This design was run with a modified .lib file in place of the original IHP SG13G2 PDK's. Gate delays, capacitances and power were changed (see the excerpt below), so these are not the results of the original IHP SG13G2. The PDK's .lef, .gds and wire RC files are unchanged.

[config.mk]
export PLATFORM = ihp-sg13g2
export DESIGN_NAME = clock_enable_scheduler
export DESIGN_NICKNAME = d
export VERILOG_FILES = /design/src/rtl/clock_enable_scheduler_pkg.sv /design/src/rtl/clock_enable_scheduler_domain_power_fsm.sv /design/src/rtl/clock_enable_scheduler.sv
export SDC_FILE = /design/constraint.sdc
export NUM_CORES = 1
export LEC_CHECK = 0
export BUFFER_PORTS_ARGS = -buffer_cell sg13g2_buf_2
export CELL_PAD_IN_SITES_DETAIL_PLACEMENT = 1
export CELL_PAD_IN_SITES_GLOBAL_PLACEMENT = 1
export CORE_ASPECT_RATIO = 1.25
export CORE_UTILIZATION = 46
export CTS_CLUSTER_DIAMETER = 60
export DETAILED_ROUTE_END_ITERATION = 16
export GPL_ROUTABILITY_DRIVEN = 0
export LIB_FILES = /design/modified/sg13g2_stdcell_typ_1p20V_25C.lib
export PLACE_DENSITY = 0.83
export SETUP_SLACK_MARGIN = 0.2
export SYNTH_ARGS = -nofsm -noshare
export SYNTH_HDL_FRONTEND = slang
export SYNTH_SLANG_ARGS = --single-unit
[constraint.sdc]
create_clock -name clk_in -period 1.3 [get_ports clk_in]
set_input_delay 0.065 -clock clk_in [delete_from_list [all_inputs] [get_ports clk_in]]
set_output_delay 0.065 -clock clk_in [all_outputs]
set_load 0.005 [all_outputs]
[src/rtl/clock_enable_scheduler_pkg.sv]
// Shared definitions for the clock-enable scheduler: domain FSM encodings,
// domain indices and status field layout.
package clock_enable_scheduler_pkg;

    typedef enum logic [1:0] {
        ST_OFF   = 2'b00,
        ST_WAKE  = 2'b01,
        ST_ON    = 2'b10,
        ST_DRAIN = 2'b11
    } state_e;

    localparam int NUM_DOM    = 3;
    localparam int DOM_DMA    = 0;
    localparam int DOM_FIR    = 1;
    localparam int DOM_FFT    = 2;
    localparam int ST_FIELD_W = 2;

    // Domain index doubles as status slot: {fft, fir, dma} from MSB to LSB.
    function automatic int status_lsb(input int dom);
        return dom * ST_FIELD_W;
    endfunction

endpackage

[src/rtl/clock_enable_scheduler_domain_power_fsm.sv]
// One gated domain: OFF -> WAKE (settle) -> ON <-> DRAIN (idle timeout) -> OFF.
// Enable and ready are decoded from the state register only.
module domain_power_fsm
    import clock_enable_scheduler_pkg::*;
#(
    parameter int WAKE_CYCLES = 4,
    parameter int IDLE_CYCLES = 16,
    parameter int CNT_W       = 8
) (
    input  logic   clk_in,
    input  logic   reset_n,
    input  logic   grant,
    input  logic   eff_req,
    input  logic   busy,
    output state_e state,
    output logic   enable,
    output logic   ready
);

    localparam logic [CNT_W-1:0] WAKE_LOAD = CNT_W'(WAKE_CYCLES - 1);
    localparam logic [CNT_W-1:0] IDLE_LOAD = CNT_W'(IDLE_CYCLES - 1);

    state_e           state_q, state_d;
    logic [CNT_W-1:0] cnt_q, cnt_d;

    always_ff @(posedge clk_in or negedge reset_n) begin
        if (!reset_n) begin
            state_q <= ST_OFF;
            cnt_q   <= '0;
        end else begin
            state_q <= state_d;
            cnt_q   <= cnt_d;
        end
    end

    always_comb begin
        state_d = state_q;
        cnt_d   = cnt_q;
        unique case (state_q)
            ST_OFF: begin
                if (grant) begin
                    state_d = ST_WAKE;
                    cnt_d   = WAKE_LOAD;
                end
            end
            ST_WAKE: begin
                if (cnt_q == '0) state_d = ST_ON;
                else             cnt_d   = cnt_q - CNT_W'(1);
            end
            ST_ON: begin
                if (!eff_req && !busy) begin
                    state_d = ST_DRAIN;
                    cnt_d   = IDLE_LOAD;
                end
            end
            ST_DRAIN: begin
                // Renewed activity takes precedence over an expiring timeout.
                if (eff_req || busy) state_d = ST_ON;
                else if (cnt_q == '0) state_d = ST_OFF;
                else                  cnt_d   = cnt_q - CNT_W'(1);
            end
            default: state_d = ST_OFF;
        endcase
    end

    always_comb begin
        state  = state_q;
        enable = (state_q != ST_OFF);
        ready  = (state_q == ST_ON) || (state_q == ST_DRAIN);
    end

endmodule

[src/rtl/clock_enable_scheduler.sv]
// Sequences the DMA/FIR/FFT clock-gate enables: one wake at a time,
// DMA first up and last down.
module clock_enable_scheduler
    import clock_enable_scheduler_pkg::*;
#(
    parameter int WAKE_CYCLES = 4,
    parameter int IDLE_CYCLES = 16,
    parameter int CNT_W       = 8
) (
    input  logic       clk_in,
    input  logic       reset_n,
    input  logic       req_fir,
    input  logic       req_fft,
    input  logic       req_dma,
    input  logic       busy_fir,
    input  logic       busy_fft,
    input  logic       busy_dma,
    output logic       enable_fir,
    output logic       enable_fft,
    output logic       enable_dma,
    output logic       ready_fir,
    output logic       ready_fft,
    output logic       ready_dma,
    output logic       wake_busy,
    output logic [5:0] status
);

    state_e               st [NUM_DOM];
    logic [NUM_DOM-1:0]   eff_req, busy, grant, en, rdy, in_wake;
    logic                 dma_up;

    assign busy[DOM_DMA] = busy_dma;
    assign busy[DOM_FIR] = busy_fir;
    assign busy[DOM_FFT] = busy_fft;

    // DMA stays requested while either consumer is anywhere but OFF.
    assign eff_req[DOM_DMA] = req_dma | req_fir | req_fft |
                              (st[DOM_FIR] != ST_OFF) | (st[DOM_FFT] != ST_OFF);
    assign eff_req[DOM_FIR] = req_fir;
    assign eff_req[DOM_FFT] = req_fft;

    assign dma_up = (st[DOM_DMA] == ST_ON) || (st[DOM_DMA] == ST_DRAIN);

    always_comb begin
        grant = '0;
        if (in_wake == '0) begin
            if (st[DOM_DMA] == ST_OFF && eff_req[DOM_DMA])
                grant[DOM_DMA] = 1'b1;
            else if (dma_up && st[DOM_FIR] == ST_OFF && eff_req[DOM_FIR])
                grant[DOM_FIR] = 1'b1;
            else if (dma_up && st[DOM_FFT] == ST_OFF && eff_req[DOM_FFT])
                grant[DOM_FFT] = 1'b1;
        end
    end

    generate
        for (genvar gi = 0; gi < NUM_DOM; gi++) begin : g_dom
            domain_power_fsm #(
                .WAKE_CYCLES (WAKE_CYCLES),
                .IDLE_CYCLES (IDLE_CYCLES),
                .CNT_W       (CNT_W)
            ) u_fsm (
                .clk_in  (clk_in),
                .reset_n (reset_n),
                .grant   (grant[gi]),
                .eff_req (eff_req[gi]),
                .busy    (busy[gi]),
                .state   (st[gi]),
                .enable  (en[gi]),
                .ready   (rdy[gi])
            );
            assign in_wake[gi] = (st[gi] == ST_WAKE);
            assign status[status_lsb(gi) +: ST_FIELD_W] = st[gi];
        end
    endgenerate

    assign enable_dma = en[DOM_DMA];
    assign enable_fir = en[DOM_FIR];
    assign enable_fft = en[DOM_FFT];
    assign ready_dma  = rdy[DOM_DMA];
    assign ready_fir  = rdy[DOM_FIR];
    assign ready_fft  = rdy[DOM_FFT];
    assign wake_busy  = |in_wake;

endmodule

[ihp-sg13g2_excerpts/config.mk]
# From ihp-sg13g2/config.mk (excerpt)
# A value set with ?= is a default, which the design's own settings replace.
export DONT_USE_CELLS += \
sg13g2_lgcp_1 \
sg13g2_sighold \
sg13g2_slgcp_1 \
sg13g2_dfrbp_2
export IO_PLACER_V ?= Metal2
export IO_PLACER_H ?= Metal3
export CORE_MARGIN ?= 17.5
export PLACE_DENSITY ?= 0.65
export MIN_ROUTING_LAYER    ?= Metal2
export MAX_ROUTING_LAYER    ?= Metal5
[ihp-sg13g2_excerpts/tech.lef]
# From ihp-sg13g2/lef/sg13g2_tech.lef (excerpt)
LAYER Metal1
  TYPE ROUTING ;
  DIRECTION HORIZONTAL ;
  PITCH 0.42 ;
  WIDTH 0.16 ;
END Metal1
LAYER Metal2
  TYPE ROUTING ;
  DIRECTION VERTICAL ;
  PITCH 0.48 ;
  WIDTH 0.20 ;
END Metal2
LAYER Metal3
  TYPE ROUTING ;
  DIRECTION HORIZONTAL ;
  PITCH 0.42 ;
  WIDTH 0.20 ;
END Metal3
LAYER Metal4
  TYPE ROUTING ;
  DIRECTION VERTICAL ;
  PITCH 0.48 ;
  WIDTH 0.20 ;
END Metal4
LAYER Metal5
  TYPE ROUTING ;
  DIRECTION HORIZONTAL ;
  PITCH 0.42 ;
  WIDTH 0.20 ;
END Metal5
# From ihp-sg13g2/lef/sg13g2_stdcell.lef (excerpt)
SITE CoreSite
  CLASS CORE ;
  SIZE 0.48 BY 3.78 ;
END CoreSite
[ihp-sg13g2_excerpts/setRC.tcl]
# From ihp-sg13g2/setRC.tcl (excerpt)
# kohm/um and pF/um, for estimates until the routed wires are extracted.
set_layer_rc -layer Metal2 -resistance 2.53519E-03 -capacitance 1.69121E-04
set_layer_rc -layer Metal3 -resistance 1.54329E-03 -capacitance 1.82832E-04
set_layer_rc -layer Metal4 -resistance 6.31424E-04 -capacitance 1.66454E-04
set_layer_rc -layer Metal5 -resistance 6.84051E-04 -capacitance 8.57431E-05
set_wire_rc -signal -resistance 2.07259E-03 -capacitance 1.73072E-04
set_wire_rc -clock -resistance 2.48603E-03 -capacitance 1.44812E-04
[ihp-sg13g2_excerpts/modified/cells.lib]
/* Modified .lib (not the original IHP SG13G2 values) */
/* Excerpt of the modified library that the flow read. It holds, for a selection of cell families,
   the type with the most instances after synthesis (run 1). Some cells of the worst setup path
   after layout (run 1) are included. Delay tables are given for some arcs of that path, cut to the
   rows and columns near its slews and loads. Where several tables fit an arc's edges, the slowest
   sets its delay; tables that set no delay on this path are left out. The other tables are samples,
   cut to their first index points. Other cells, attributes and tables are omitted. */
/* /design/modified/sg13g2_stdcell_typ_1p20V_25C.lib (modified) */
library (sg13g2_stdcell_typ_1p20V_25C) {
  delay_model : table_lookup;
  capacitive_load_unit (1,pf);
  leakage_power_unit : "1pW";
  time_unit : "1ns";
  voltage_unit : "1V";
  nom_voltage : 1.2;
  power_lut_template (POWER_7x7ds1) {
    variable_1 : input_transition_time;
    variable_2 : total_output_net_capacitance;
  }
  lu_table_template (TIMING_DELAY_7x7ds1) {
    variable_1 : input_net_transition;
    variable_2 : total_output_net_capacitance;
  }
  power_lut_template (passive_POWER_7x1ds1) {
    variable_1 : input_transition_time;
  }
  cell (sg13g2_a21o_1) {
    area : 12.7008;
    pin (X) {
      direction : "output";
      function : "((A1*A2)+B1)";
      timing () {
        related_pin : "A1";
        timing_sense : positive_unate;
        timing_type : combinational;
        when : "!B1";
        cell_rise (TIMING_DELAY_7x7ds1) {
          index_1 ("0.0186, 0.0966, 0.174, 0.3294");
          index_2 ("0.001, 0.0234");
          values ( \
            "0.0613842, 0.11511", \
            "0.0886487, 0.142469", \
            "0.107971, 0.162645", \
            "0.136431, 0.192145" \
          );
        }
      }
    }
    pin (A1) {
      direction : "input";
      capacitance : 0.00225559;
    }
    pin (A2) {
      direction : "input";
      capacitance : 0.00233009;
    }
    pin (B1) {
      direction : "input";
      capacitance : 0.00218425;
    }
  }
  cell (sg13g2_a21oi_1) {
    area : 9.072;
    cell_leakage_power : 106.464;
    pin (Y) {
      direction : "output";
      function : "!((A1*A2)+B1)";
    }
    pin (A1) {
      direction : "input";
      capacitance : 0.00250155;
    }
    pin (A2) {
      direction : "input";
      capacitance : 0.00253108;
    }
    pin (B1) {
      direction : "input";
      capacitance : 0.00238898;
    }
  }
  cell (sg13g2_and2_1) {
    area : 9.072;
    cell_leakage_power : 132.106;
    pin (X) {
      direction : "output";
      function : "(A*B)";
      timing () {
        related_pin : "A";
        timing_sense : positive_unate;
        timing_type : combinational;
        cell_rise (TIMING_DELAY_7x7ds1) {
          index_1 ("0.0186, 0.0966, 0.174");
          index_2 ("0.001, 0.0234");
          values ( \
            "0.0629826, 0.128328", \
            "0.0935628, 0.159833", \
            "0.11363, 0.180685" \
          );
        }
      }
    }
    pin (A) {
      direction : "input";
      capacitance : 0.00183064;
    }
    pin (B) {
      direction : "input";
      capacitance : 0.00182601;
    }
  }
  cell (sg13g2_buf_1) {
    area : 7.2576;
    cell_leakage_power : 153.341;
    pin (X) {
      direction : "output";
      function : "A";
      timing () {
        related_pin : "A";
        timing_sense : positive_unate;
        timing_type : combinational;
        cell_rise (TIMING_DELAY_7x7ds1) {
          index_1 ("0.0186, 0.0966");
          index_2 ("0.001, 0.0234");
          values ( \
            "0.0462218, 0.107243", \
            "0.0771661, 0.138782" \
          );
        }
      }
    }
    pin (A) {
      direction : "input";
      capacitance : 0.0014712;
    }
  }
  cell (sg13g2_dfrbpq_1) {
    area : 48.9888;
    cell_leakage_power : 525.831;
    pin (Q) {
      direction : "output";
      function : "IQ";
      timing () {
        related_pin : "CLK";
        timing_sense : non_unate;
        timing_type : rising_edge;
        cell_fall (TIMING_DELAY_7x7ds1) {
          index_1 ("0.0186, 0.0966");
          index_2 ("0.001, 0.0234, 0.039, 0.0648");
          values ( \
            "0.169714, 0.23003, 0.268104, 0.330945", \
            "0.211083, 0.271538, 0.309763, 0.372571" \
          );
        }
      }
    }
    pin (CLK) {
      direction : "input";
      capacitance : 0.0025758;
      internal_power () {
        rise_power (passive_POWER_7x1ds1) {
          index_1 ("0.0186, 0.0966");
          values ( \
            "0.0149132, 0.0143917" \
          );
        }
      }
    }
    pin (D) {
      direction : "input";
      capacitance : 0.00132025;
    }
    pin (RESET_B) {
      direction : "input";
      capacitance : 0.00473059;
    }
    ff (IQ,IQN) {
      clear : "RESET_B'";
      clocked_on : "CLK";
      next_state : "D";
    }
  }
  cell (sg13g2_inv_1) {
    area : 5.4432;
    cell_leakage_power : 110.886;
    pin (Y) {
      direction : "output";
      function : "!(A)";
    }
    pin (A) {
      direction : "input";
      capacitance : 0.00197854;
    }
  }
  cell (sg13g2_inv_2) {
    area : 7.2576;
    pin (Y) {
      direction : "output";
      function : "!(A)";
      timing () {
        related_pin : "A";
        timing_sense : negative_unate;
        timing_type : combinational;
        cell_rise (TIMING_DELAY_7x7ds1) {
          index_1 ("0.0186, 0.0966");
          index_2 ("0.001, 0.0468");
          values ( \
            "0.011802, 0.0556394", \
            "0.0222179, 0.0836326" \
          );
        }
      }
    }
    pin (A) {
      direction : "input";
      capacitance : 0.00391567;
    }
  }
  cell (sg13g2_mux2_1) {
    area : 18.144;
    cell_leakage_power : 280.826;
    pin (X) {
      direction : "output";
      function : "(!S*A0)+(S*A1)";
      timing () {
        related_pin : "S";
        timing_sense : negative_unate;
        timing_type : combinational;
        when : "(A0 * !A1)";
        cell_fall (TIMING_DELAY_7x7ds1) {
          index_1 ("0.0186, 0.0966, 0.174");
          index_2 ("0.001, 0.0234");
          values ( \
            "0.130291, 0.192403", \
            "0.161672, 0.223717", \
            "0.18167, 0.243604" \
          );
        }
      }
    }
    pin (A0) {
      direction : "input";
      capacitance : 0.00197419;
    }
    pin (A1) {
      direction : "input";
      capacitance : 0.00204807;
    }
    pin (S) {
      direction : "input";
      capacitance : 0.00358572;
    }
  }
  cell (sg13g2_nand2_1) {
    area : 7.2576;
    cell_leakage_power : 118.619;
    pin (Y) {
      direction : "output";
      function : "!(A*B)";
      internal_power () {
        related_pin : "B";
        rise_power (POWER_7x7ds1) {
          index_1 ("0.0186, 0.0966, 0.174");
          index_2 ("0.001, 0.0234");
          values ( \
            "0.00166879, 0.00179501", \
            "0.00153828, 0.00167855", \
            "0.00163781, 0.0016258" \
          );
        }
      }
    }
    pin (A) {
      direction : "input";
      capacitance : 0.00251076;
    }
    pin (B) {
      direction : "input";
      capacitance : 0.00259096;
    }
  }
  cell (sg13g2_nand2b_2) {
    area : 14.5152;
    pin (Y) {
      direction : "output";
      function : "!(!A_N*B)";
      timing () {
        related_pin : "A_N";
        timing_sense : positive_unate;
        timing_type : combinational;
        cell_fall (TIMING_DELAY_7x7ds1) {
          index_1 ("0.0186, 0.0966");
          index_2 ("0.001, 0.0468, 0.078");
          values ( \
            "0.0783186, 0.175057, 0.237126", \
            "0.11382, 0.210767, 0.272916" \
          );
        }
      }
    }
    pin (A_N) {
      direction : "input";
      capacitance : 0.00191372;
    }
    pin (B) {
      direction : "input";
      capacitance : 0.00488562;
    }
  }
  cell (sg13g2_nor2_1) {
    area : 7.2576;
    cell_leakage_power : 93.7036;
    pin (Y) {
      direction : "output";
      function : "!(A+B)";
    }
    pin (A) {
      direction : "input";
      capacitance : 0.00215888;
    }
    pin (B) {
      direction : "input";
      capacitance : 0.00207253;
    }
  }
  cell (sg13g2_nor4_2) {
    area : 21.7728;
    pin (Y) {
      direction : "output";
      function : "!(A+B+C+D)";
      timing () {
        related_pin : "A";
        timing_sense : negative_unate;
        timing_type : combinational;
        cell_rise (TIMING_DELAY_7x7ds1) {
          index_1 ("0.0186, 0.0966, 0.174");
          index_2 ("0.001, 0.0468");
          values ( \
            "0.0789548, 0.274141", \
            "0.0970286, 0.292605", \
            "0.108853, 0.306474" \
          );
        }
      }
    }
    pin (A) {
      direction : "input";
      capacitance : 0.0040888;
    }
    pin (B) {
      direction : "input";
      capacitance : 0.00405918;
    }
    pin (C) {
      direction : "input";
      capacitance : 0.00402716;
    }
    pin (D) {
      direction : "input";
      capacitance : 0.00392912;
    }
  }
  cell (sg13g2_o21ai_1) {
    area : 9.072;
    cell_leakage_power : 121.574;
    pin (Y) {
      direction : "output";
      function : "!((A1+A2)*B1)";
      timing () {
        related_pin : "B1";
        timing_sense : negative_unate;
        timing_type : combinational;
        when : "(!A1 * A2)";
        cell_fall (TIMING_DELAY_7x7ds1) {
          index_1 ("0.0186, 0.0966");
          index_2 ("0.001, 0.0234");
          values ( \
            "0.0219834, 0.0903031", \
            "0.0369495, 0.118732" \
          );
        }
      }
      internal_power () {
        related_pin : "B1";
        rise_power (POWER_7x7ds1) {
          index_1 ("0.0186, 0.0966");
          index_2 ("0.001, 0.0234, 0.039");
          values ( \
            "0.0019678, 0.00256453, 0.00255567", \
            "0.00178959, 0.00229028, 0.00233556" \
          );
        }
      }
    }
    pin (A1) {
      direction : "input";
      capacitance : 0.00242752;
    }
    pin (A2) {
      direction : "input";
      capacitance : 0.00240523;
    }
    pin (B1) {
      direction : "input";
      capacitance : 0.00231093;
    }
  }
  cell (sg13g2_or2_1) {
    area : 9.072;
    cell_leakage_power : 102.257;
    pin (X) {
      direction : "output";
      function : "(A+B)";
      timing () {
        related_pin : "A";
        timing_sense : positive_unate;
        timing_type : combinational;
        cell_rise (TIMING_DELAY_7x7ds1) {
          index_1 ("0.0186, 0.0966, 0.174");
          index_2 ("0.001, 0.0234, 0.039");
          values ( \
            "0.0434024, 0.0942026, 0.127646", \
            "0.0720184, 0.123222, 0.156706", \
            "0.0904727, 0.142345, 0.175798" \
          );
        }
      }
    }
    pin (A) {
      direction : "input";
      capacitance : 0.00165406;
    }
    pin (B) {
      direction : "input";
      capacitance : 0.00153907;
    }
  }
}
The following results are with the modified .lib, not the original.
; ---- Use of the excerpt's cells after synthesis (run 1)
[synth_cells_by_type]
columns = cell_type, count, area_um2
row1 = dfrbpq_1, 30, 1469.7
row2 = o21ai_1, 25, 226.8
row3 = nand2_1, 23, 166.9
row4 = nor2_1, 22, 159.7
row5 = inv_1, 19, 103.4
row6 = a21oi_1, 15, 136.1
row7 = buf_1, 6, 43.5
row8 = and2_1, 5, 45.4
row9 = mux2_1, 4, 72.6
row10 = or2_1, 4, 36.3
row11 = nor4_2, 3, 65.3
row12 = a21o_1, 2, 25.4
row13 = nand2b_2, 1, 14.5
row14 = inv_2, 1, 7.3
row15 = other types (15), 57, 629.3
row16 = total, 217, 3202.2

; ---- Cell delays on the worst setup path of the routed design (run 1)
; With extracted wires. A load is pins plus wire; the timer also models wire resistance, so a delay can differ from the table's value at that load.
[layout_path_start]
kind = register to register
launch_clk_at_ns = 0.1898
[layout_arcs]
columns = cell_type, arc, edge_in_out, wire_delay_in_ns, in_slew_ns, fanout, output_load_pF, arc_delay_ns, out_arrival_ns
row1 = dfrbpq_1, CLK->Q, rise->fall, 0.0000, 0.0342, 6, 0.0242, 0.2401, 0.4299
row2 = nor4_2, A->Y, fall->rise, 0.0004, 0.0882, 4, 0.0170, 0.1632, 0.5936
row3 = a21o_1, A1->X, rise->rise, 0.0002, 0.1390, 5, 0.0195, 0.1440, 0.7378
row4 = o21ai_1, B1->Y, rise->fall, 0.0002, 0.0698, 5, 0.0146, 0.0785, 0.8165
row5 = nand2b_2, A_N->Y, fall->fall, 0.0001, 0.0750, 2, 0.0074, 0.1175, 0.9341
row6 = inv_2, A->Y, fall->rise, 0.0000, 0.0402, 2, 0.0069, 0.0210, 0.9551
row7 = mux2_1, S->X, rise->fall, 0.0001, 0.0164, 1, 0.0018, 0.1317, 1.0868
[layout_path_end]
arrival_time_ns = 1.0868
required_ns = 1.3616
path_slack_ns = 0.2748

The following results are with the modified .lib, not the original.
==> metrics.md, run 1 <==
| Metric | Value |
|---|---|
| Status | `complete, no violations` |
| Warnings from Yosys | `1` |
| Worst Hold Class | `in -> async` |
| Final net count | `259` |
| Core Box Area | `6706 um2` |
| Design Power | `3.662 mW` |
| Switching part of the total | `22.36%` |
| Syn Inst Count | `217` |
| ANT nets after route | `0` |
| Largest net degree at the start of global routing | `9` |
| Register area share after synthesis | `45.90%` |
| Routed Wire Length | `6387 um` |
| Clk sink count | `30` |
| Synth Register Bits | `30` |
| Crit path time final | `1.025 ns` |
| Avg Inst Size Synth | `14.76 um2` |
| CTS Buffer Depth | `2` |
| Worst R2R Start | `g_dom[1].u_fsm.state[1]` |
| First-pass GRT wire length | `10,410 um` |
| Peak VDD IR | `0.008434 V` |
| Max-cap viol count | `0` |
| Register-to-Register Path Depth | `6` |
| Via count | `1,648` |
| Worst Skew | `0.002923 ns` |
| Slew HR | `91.52%` |
| WP buf/inv | `1` |
| Die footprint | `14,060 um2` |
| DRC viols | `0` |
| Vias in the first global route | `1,677` |
| Die width | `109.6 um` |
| Initial Util | `47.75%` |
| Final Setup Violations | `0` |
| Top Layer Used | `Metal4` |
| Final period util | `78.86%` |
| Wl on Metal2 | `3494 um` |
| Mapped cell area | `3202 um2` |
| CP required | `1.36 ns` |
| FP Rows | `24` |
| Gr usage total | `6.804%` |
| Clock Latency Late Sink | `0.19 ns` |
| I/O Buffers | `20` |
| RSZ-0062 raised after global routing | `true` |
| Worst path slowest cell | `dfrbpq_1` |
| Reg-to-Reg End | `g_dom[0].u_fsm.cnt_q[0]` |
| CTS clk-pin slew, worst paths | `0.03 ns` |
| Fin. max-slew vios | `0` |
| Reg2Reg Setup Slack | `0.27 ns` |
| Drt first pass iters | `4` |
| Crit end category | `flip-flop` |
| Gate power share | `22.8%` |
| Area delta synth->final | `10.48%` |
| Sequential power share | `63.6%` |
| Worst Setup Start Kind | `flip-flop` |
| P_leak | `230.8 nW` |
| Vias per Instance | `6.566` |
| Clk root buf | `buf_4` |
| Worst hold slack | `0.09203 ns` |
| Grt ovf | `0` |
| Placed cells | `238` |
| Clk pwr share | `13.6%` |
| Max Clk Rate | `975.4 MHz` |
| Non-filler cells, final | `251` |
| Synth cell types | `29` |
| Initial antenna violation count | `0` |
| Slew @ Worst Pin | `0.2126 ns` |
| Max-fanout violation count | `0` |
| NetSw | `0.8188 mW` |
| Final core occ | `52.76%` |
| Crit-path max cell delay | `0.24 ns` |
| ANT cells | `0` |
| Worst-path maximum fanout | `6` |
| Crit path DAT | `1.09 ns` |
| WL Metal4 | `226 um` |
| TritonCTS clock tree | `done` |
| Syn_nets | `225` |
| CTS H-tree lvls | `3` |
| Tapcells | `0` |
| Final hold violations | `0` |
| Kind of cell adding the most delay to the critical path | `simple AND/OR/NAND/NOR gates` |
| DPL Wire Length | `4860 um` |
| Avg WL per Cell | `25.45 um` |
| Pint | `2.842 mW` |
| DR iter-0 viols | `102` |
| Pwr dens | `1035 nW/um2` |
| Num CTS Buffers | `9` |
| Critical setup path kind | `reg -> reg` |
| Cell Chain, Critical Path | `nor4_2 > a21o_1 > o21ai_1 > nand2b_2 > inv_2 > mux2_1` |
| I/O pins | `21` |
| Die height | `128.3 um` |
| Routed length on Metal3 | `2666 um` |
| Share of layout cells above drive strength 1 | `15.54%` |
| Setup TNS | `0 ns` |
-- worst register-to-register path, stage delays in order (launching register included) --
cell      delay, ns
dfrbpq_1       0.24
nor4_2         0.16
a21o_1         0.14
o21ai_1        0.08
nand2b_2       0.12
inv_2          0.02
mux2_1         0.13
-- cell families (layout without fill, tap and decap cells) --
family	count (synthesis)	count (layout)	synth area share, %
AO/OA/AOI/OAI	51	51	15.40
buffers and inverters	30	64	7.026
flip-flops	30	30	45.90
multiplexers	4	4	2.266
AND/OR/NAND/NOR	102	102	29.41
-- sequential cells by signal, indices dropped and copies added, names as in the netlist --
signal and flops:
g_dom.u_fsm.state 6, g_dom.u_fsm.cnt_q 24
-- cells in the mapped netlist --
cell / number / area [um2]
a21o_1: 2 / 25.40
a21oi_1: 15 / 136.1
a221oi_1: 2 / 29.03
a22oi_1: 7 / 75.94
and2_1: 5 / 45.36
and3_1: 1 / 12.70
buf_1: 6 / 43.55
buf_2: 1 / 9.072
buf_4: 1 / 14.52
buf_8: 2 / 47.17
dfrbpq_1: 30 / 1470
inv_1: 19 / 103.4
inv_2: 1 / 7.258
mux2_1: 4 / 72.58
nand2_1: 23 / 166.9
nand2b_1: 3 / 27.22
nand2b_2: 1 / 14.52
nand3_1: 12 / 108.9
nand3b_1: 2 / 25.40
nand4_1: 6 / 65.32
nor2_1: 22 / 159.7
nor2b_1: 3 / 27.22
nor3_1: 7 / 63.50
nor4_1: 5 / 54.43
nor4_2: 3 / 65.32
o21ai_1: 25 / 226.8
or2_1: 4 / 36.29
or3_1: 2 / 25.40
or4_1: 3 / 43.55
-- cell usage in the layout (no fill, tap or decap), drive strengths merged, types with 6 or more instances in the layout --
master,n
a22oi,7
nand4,6
nand2,23
nor4,8
inv,20
nor3,7
a21oi,15
o21ai,25
nand3,12
dfrbpq,30
nor2,22
buf,44
-- worst max path at each step --
stage / startpoint / to / slack [ns] / depth (start not counted)
finish: g_dom[1].u_fsm.state[1] / g_dom[0].u_fsm.cnt_q[0] / 0.27 / 6
global route: g_dom[1].u_fsm.state[1] / g_dom[0].u_fsm.cnt_q[0] / 0.20 / 6
CTS: g_dom[2].u_fsm.state[1] / g_dom[0].u_fsm.cnt_q[0] / 0.24 / 7
detailed placement: g_dom[2].u_fsm.state[1] / g_dom[0].u_fsm.cnt_q[0] / 0.25 / 7
global placement: g_dom[0].u_fsm.cnt_q[0] / g_dom[0].u_fsm.cnt_q[0] / 0.28 / 6
floorplan: g_dom[2].u_fsm.state[1] / g_dom[0].u_fsm.cnt_q[0] / 0.35 / 7
-- power by group through the flow --
stage / sequential, mW / combinational (mW) / clock (mW)
after detailed placement: 2.34 / 0.816 / 0
after global routing: 2.36 / 0.947 / 0.551
final: 2.33 / 0.833 / 0.498
after global placement: 2.33 / 0.800 / 0
after floorplan: 2.27 / 0.580 / 0
after CTS: 2.32 / 0.824 / 0.513
-- per-stage QoR --
step | instance area [um2] | worst slack [ns]
3_5_place_dp | 3351 | 0.2501
3_3_place_gp | 3351 | 0.2845
4_1_cts | 3511 | 0.2409
2_1_floorplan | 3202 | 0.3548
6_report | 3538 | 0.2748
5_1_grt | 3538 | 0.1985
-- area by class of cell --
class | count | area, um2
sequential | 30 | 1470
multi-input combinational | 157 | 1519
inverter | 20 | 110.7
clock buffer | 11 | 159.7
fill | 496 | 3168
timing repair buffer | 33 | 279.4
-- layer usage --
metal | track usage [%] | up-vias
Metal5 | 0 | -
Metal3 | 9.709 | 40
Metal1 | - | 848
Metal2 | 18.96 | 760
Metal4 | 0 | 0
-- what timing repair did --
action,in CTS,in global routing
hold buffers,0,0
setup buffers,0,2
setup endpoints to repair,0,2
gates resized for setup,0,2
Note: power is estimated with default switching activity, not from simulation.
==> run 2: changes to the inputs <==
- clock period: 1.3 -> 1.1 ns (I/O delays scaled with it)
The following results are with the modified .lib, not the original.
==> run 2 against run 1 <==
Against the previous run: sequential power is 19% higher; power is 24% higher; clock power is 20% higher; clock-buffer cell count stayed put; fmax is 8.0% higher; wire length is 11% higher; worst hold slack worse by 0.00084 ns; sequential share of layout area is 2.9 points lower.
==> metrics.md, run 2 (synthesized netlist as in run 1, its figures left out) <==
| Metric | Value |
|---|---|
| Status | `complete, no violations` |
| Fin. max-slew vios | `0` |
| Die height | `128.3 um` |
| Setup TNS | `0 ns` |
| First-pass GRT wire length | `10,750 um` |
| CTS H-tree lvls | `3` |
| Fillcell total | `483` |
| Tapcells | `0` |
| Vias per Instance | `6.280` |
| Max-cap viol count | `0` |
| Largest net degree at the start of global routing | `9` |
| NetSw | `1.028 mW` |
| ANT cells | `0` |
| Gr usage total | `7.027%` |
| Slew @ Worst Pin | `0.2226 ns` |
| Sequential power share | `60.9%` |
| Area of the multi-input gates | `1589 um2` |
| Most frequent cells in the layout | `32 x buf_1, 28 x buf_2, 25 x o21ai_1` |
| Final hold violations | `0` |
| I/O Buffers | `20` |
| TritonCTS clock tree | `done` |
| Most flops, register | `g_dom.u_fsm.cnt_q` |
| DRC viols | `0` |
| Max-fanout violation count | `0` |
| DP Worst Slack | `0.09066 ns` |
| Critical setup path kind | `reg -> reg` |
| ANT nets after route | `0` |
| Largest register FFs | `24` |
| Core Box Area | `6706 um2` |
| Die footprint | `14,060 um2` |
| Avg WL per Cell | `25.39 um` |
| Crit end category | `flip-flop` |
| Drt first pass iters | `4` |
| Crit path time final | `0.9496 ns` |
| CTS Buffer Depth | `2` |
| Slew HR | `91.12%` |
| Final period util | `86.33%` |
| Peak VDD IR | `0.01101 V` |
| Area delta synth->final | `20.51%` |
| Clk sink count | `30` |
| Vias in the first global route | `1,757` |
| Via count | `1,752` |
| Routed Wire Length | `7083 um` |
| DR iter-0 viols | `110` |
| Worst Setup Start Kind | `flip-flop` |
| Initial Util | `47.75%` |
| Worst Hold Class | `in -> async` |
| Worst-path maximum fanout | `3` |
| Share of layout cells above drive strength 1 | `25.09%` |
| Num CTS Buffers | `9` |
| Hold-fix buffers, CTS | `0` |
| DPL Wire Length | `4958 um` |
| Worst Skew | `0.002795 ns` |
| Pwr dens | `1177 nW/um2` |
| Initial antenna violation count | `0` |
| Design Power | `4.543 mW` |
| Register area | `1490 um2` |
| Pint | `3.514 mW` |
| RSZ-0062 raised after global routing | `true` |
| Clk root buf | `buf_4` |
| Max Clk Rate | `1053 MHz` |
| P_leak | `203.7 nW` |
| Worst setup margin | `0.1504 ns` |
| Commonest non-fill, non-tap cell in the layout | `buf_1` |
| Final Setup Violations | `0` |
| CP required | `1.15 ns` |
| Grt ovf | `0` |
| CTS clk-pin slew, worst paths | `0.03 ns` |
| Gate power share | `25.9%` |
| Final net count | `287` |
| Die width | `109.6 um` |
| FP Rows | `24` |
| I/O pins | `21` |
| Crit path DAT | `1.00 ns` |
| Clock Latency Late Sink | `0.19 ns` |
| Switching part of the total | `22.64%` |
| Clk pwr share | `13.2%` |
==> run 2: through the flow <==
stage	cell area, um2	util, %	hold slack, ns	std cells
2_1_floorplan	3213	-	0.1617	217
3_3_place_gp	3397	50.65	0.2626	243
3_5_place_dp	3397	50.65	0.2671	243
4_1_cts	3645	54.36	0.08624	263
5_1_grt	3859	57.55	0.07411	279
6_report	3859	57.55	0.09119	279
==> run 2: critical path, cell delays in order, from the launching register on <==
cell	delay (ns)
dfrbpq_2	0.20
or4_1	0.17
nor4_2	0.10
buf_1	0.09
buf_1	0.06
and2_1	0.08
a22oi_1	0.04
o21ai_1	0.07
==> run 2: power groups by stage <==
| stage | sequential, mW | combinational, mW | clock (mW) |
|---|---|---|---|
| after floorplan | 2.69 | 0.690 | 0 |
| after global placement | 2.74 | 0.959 | 0 |
| after detailed placement | 2.75 | 0.972 | 0 |
| after CTS | 2.74 | 1.03 | 0.613 |
| after global routing | 2.79 | 1.34 | 0.666 |
| final | 2.77 | 1.18 | 0.599 |
==> run 2: path summary, 6_finish.rpt <==
path                                         startpoint                 endpoint  slack [ns]  cells past startpoint
worst max-delay path            g_dom[0].u_fsm.cnt_q[1]  g_dom[0].u_fsm.cnt_q[6]        0.15                      7
worst min-delay path                            reset_n  g_dom[2].u_fsm.cnt_q[7]        0.09                      1
worst max register to register  g_dom[0].u_fsm.cnt_q[1]  g_dom[0].u_fsm.cnt_q[6]        0.15                      7
worst min register to register  g_dom[1].u_fsm.cnt_q[7]  g_dom[1].u_fsm.cnt_q[7]        0.27                      2
max in group asynchronous                       reset_n  g_dom[0].u_fsm.state[0]        0.72                      2
min in group clk_in                            busy_fir  g_dom[1].u_fsm.state[1]        0.10                      4
==> run 2: per-layer routing <==
layer   vias up  routed length, um  GRT usage (%)
Metal1      907                  -              -
Metal4        0                269         0.2504
Metal3       43               2524          8.774
Metal2      802               4289          21.11
Metal5        -                  0              0
==> run 2: timing repair <==
| item | in CTS | in global routing |
|---|---|---|
| setup endpoints to repair | 13 | 24 |
| hold endpoints to repair | 0 | 0 |
| resized for setup | 8 | 23 |
| pin swaps | 7 | 8 |
| setup buffers | 9 | 16 |
==> run 2: area by class of cell <==
cell class / count / share of cell area (%)
clock buffers: 11 / 4.137
inverters: 20 / 2.868
multi-input cells: 157 / 41.18
flip-flops and latches: 30 / 38.60
repair buffers: 61 / 13.21
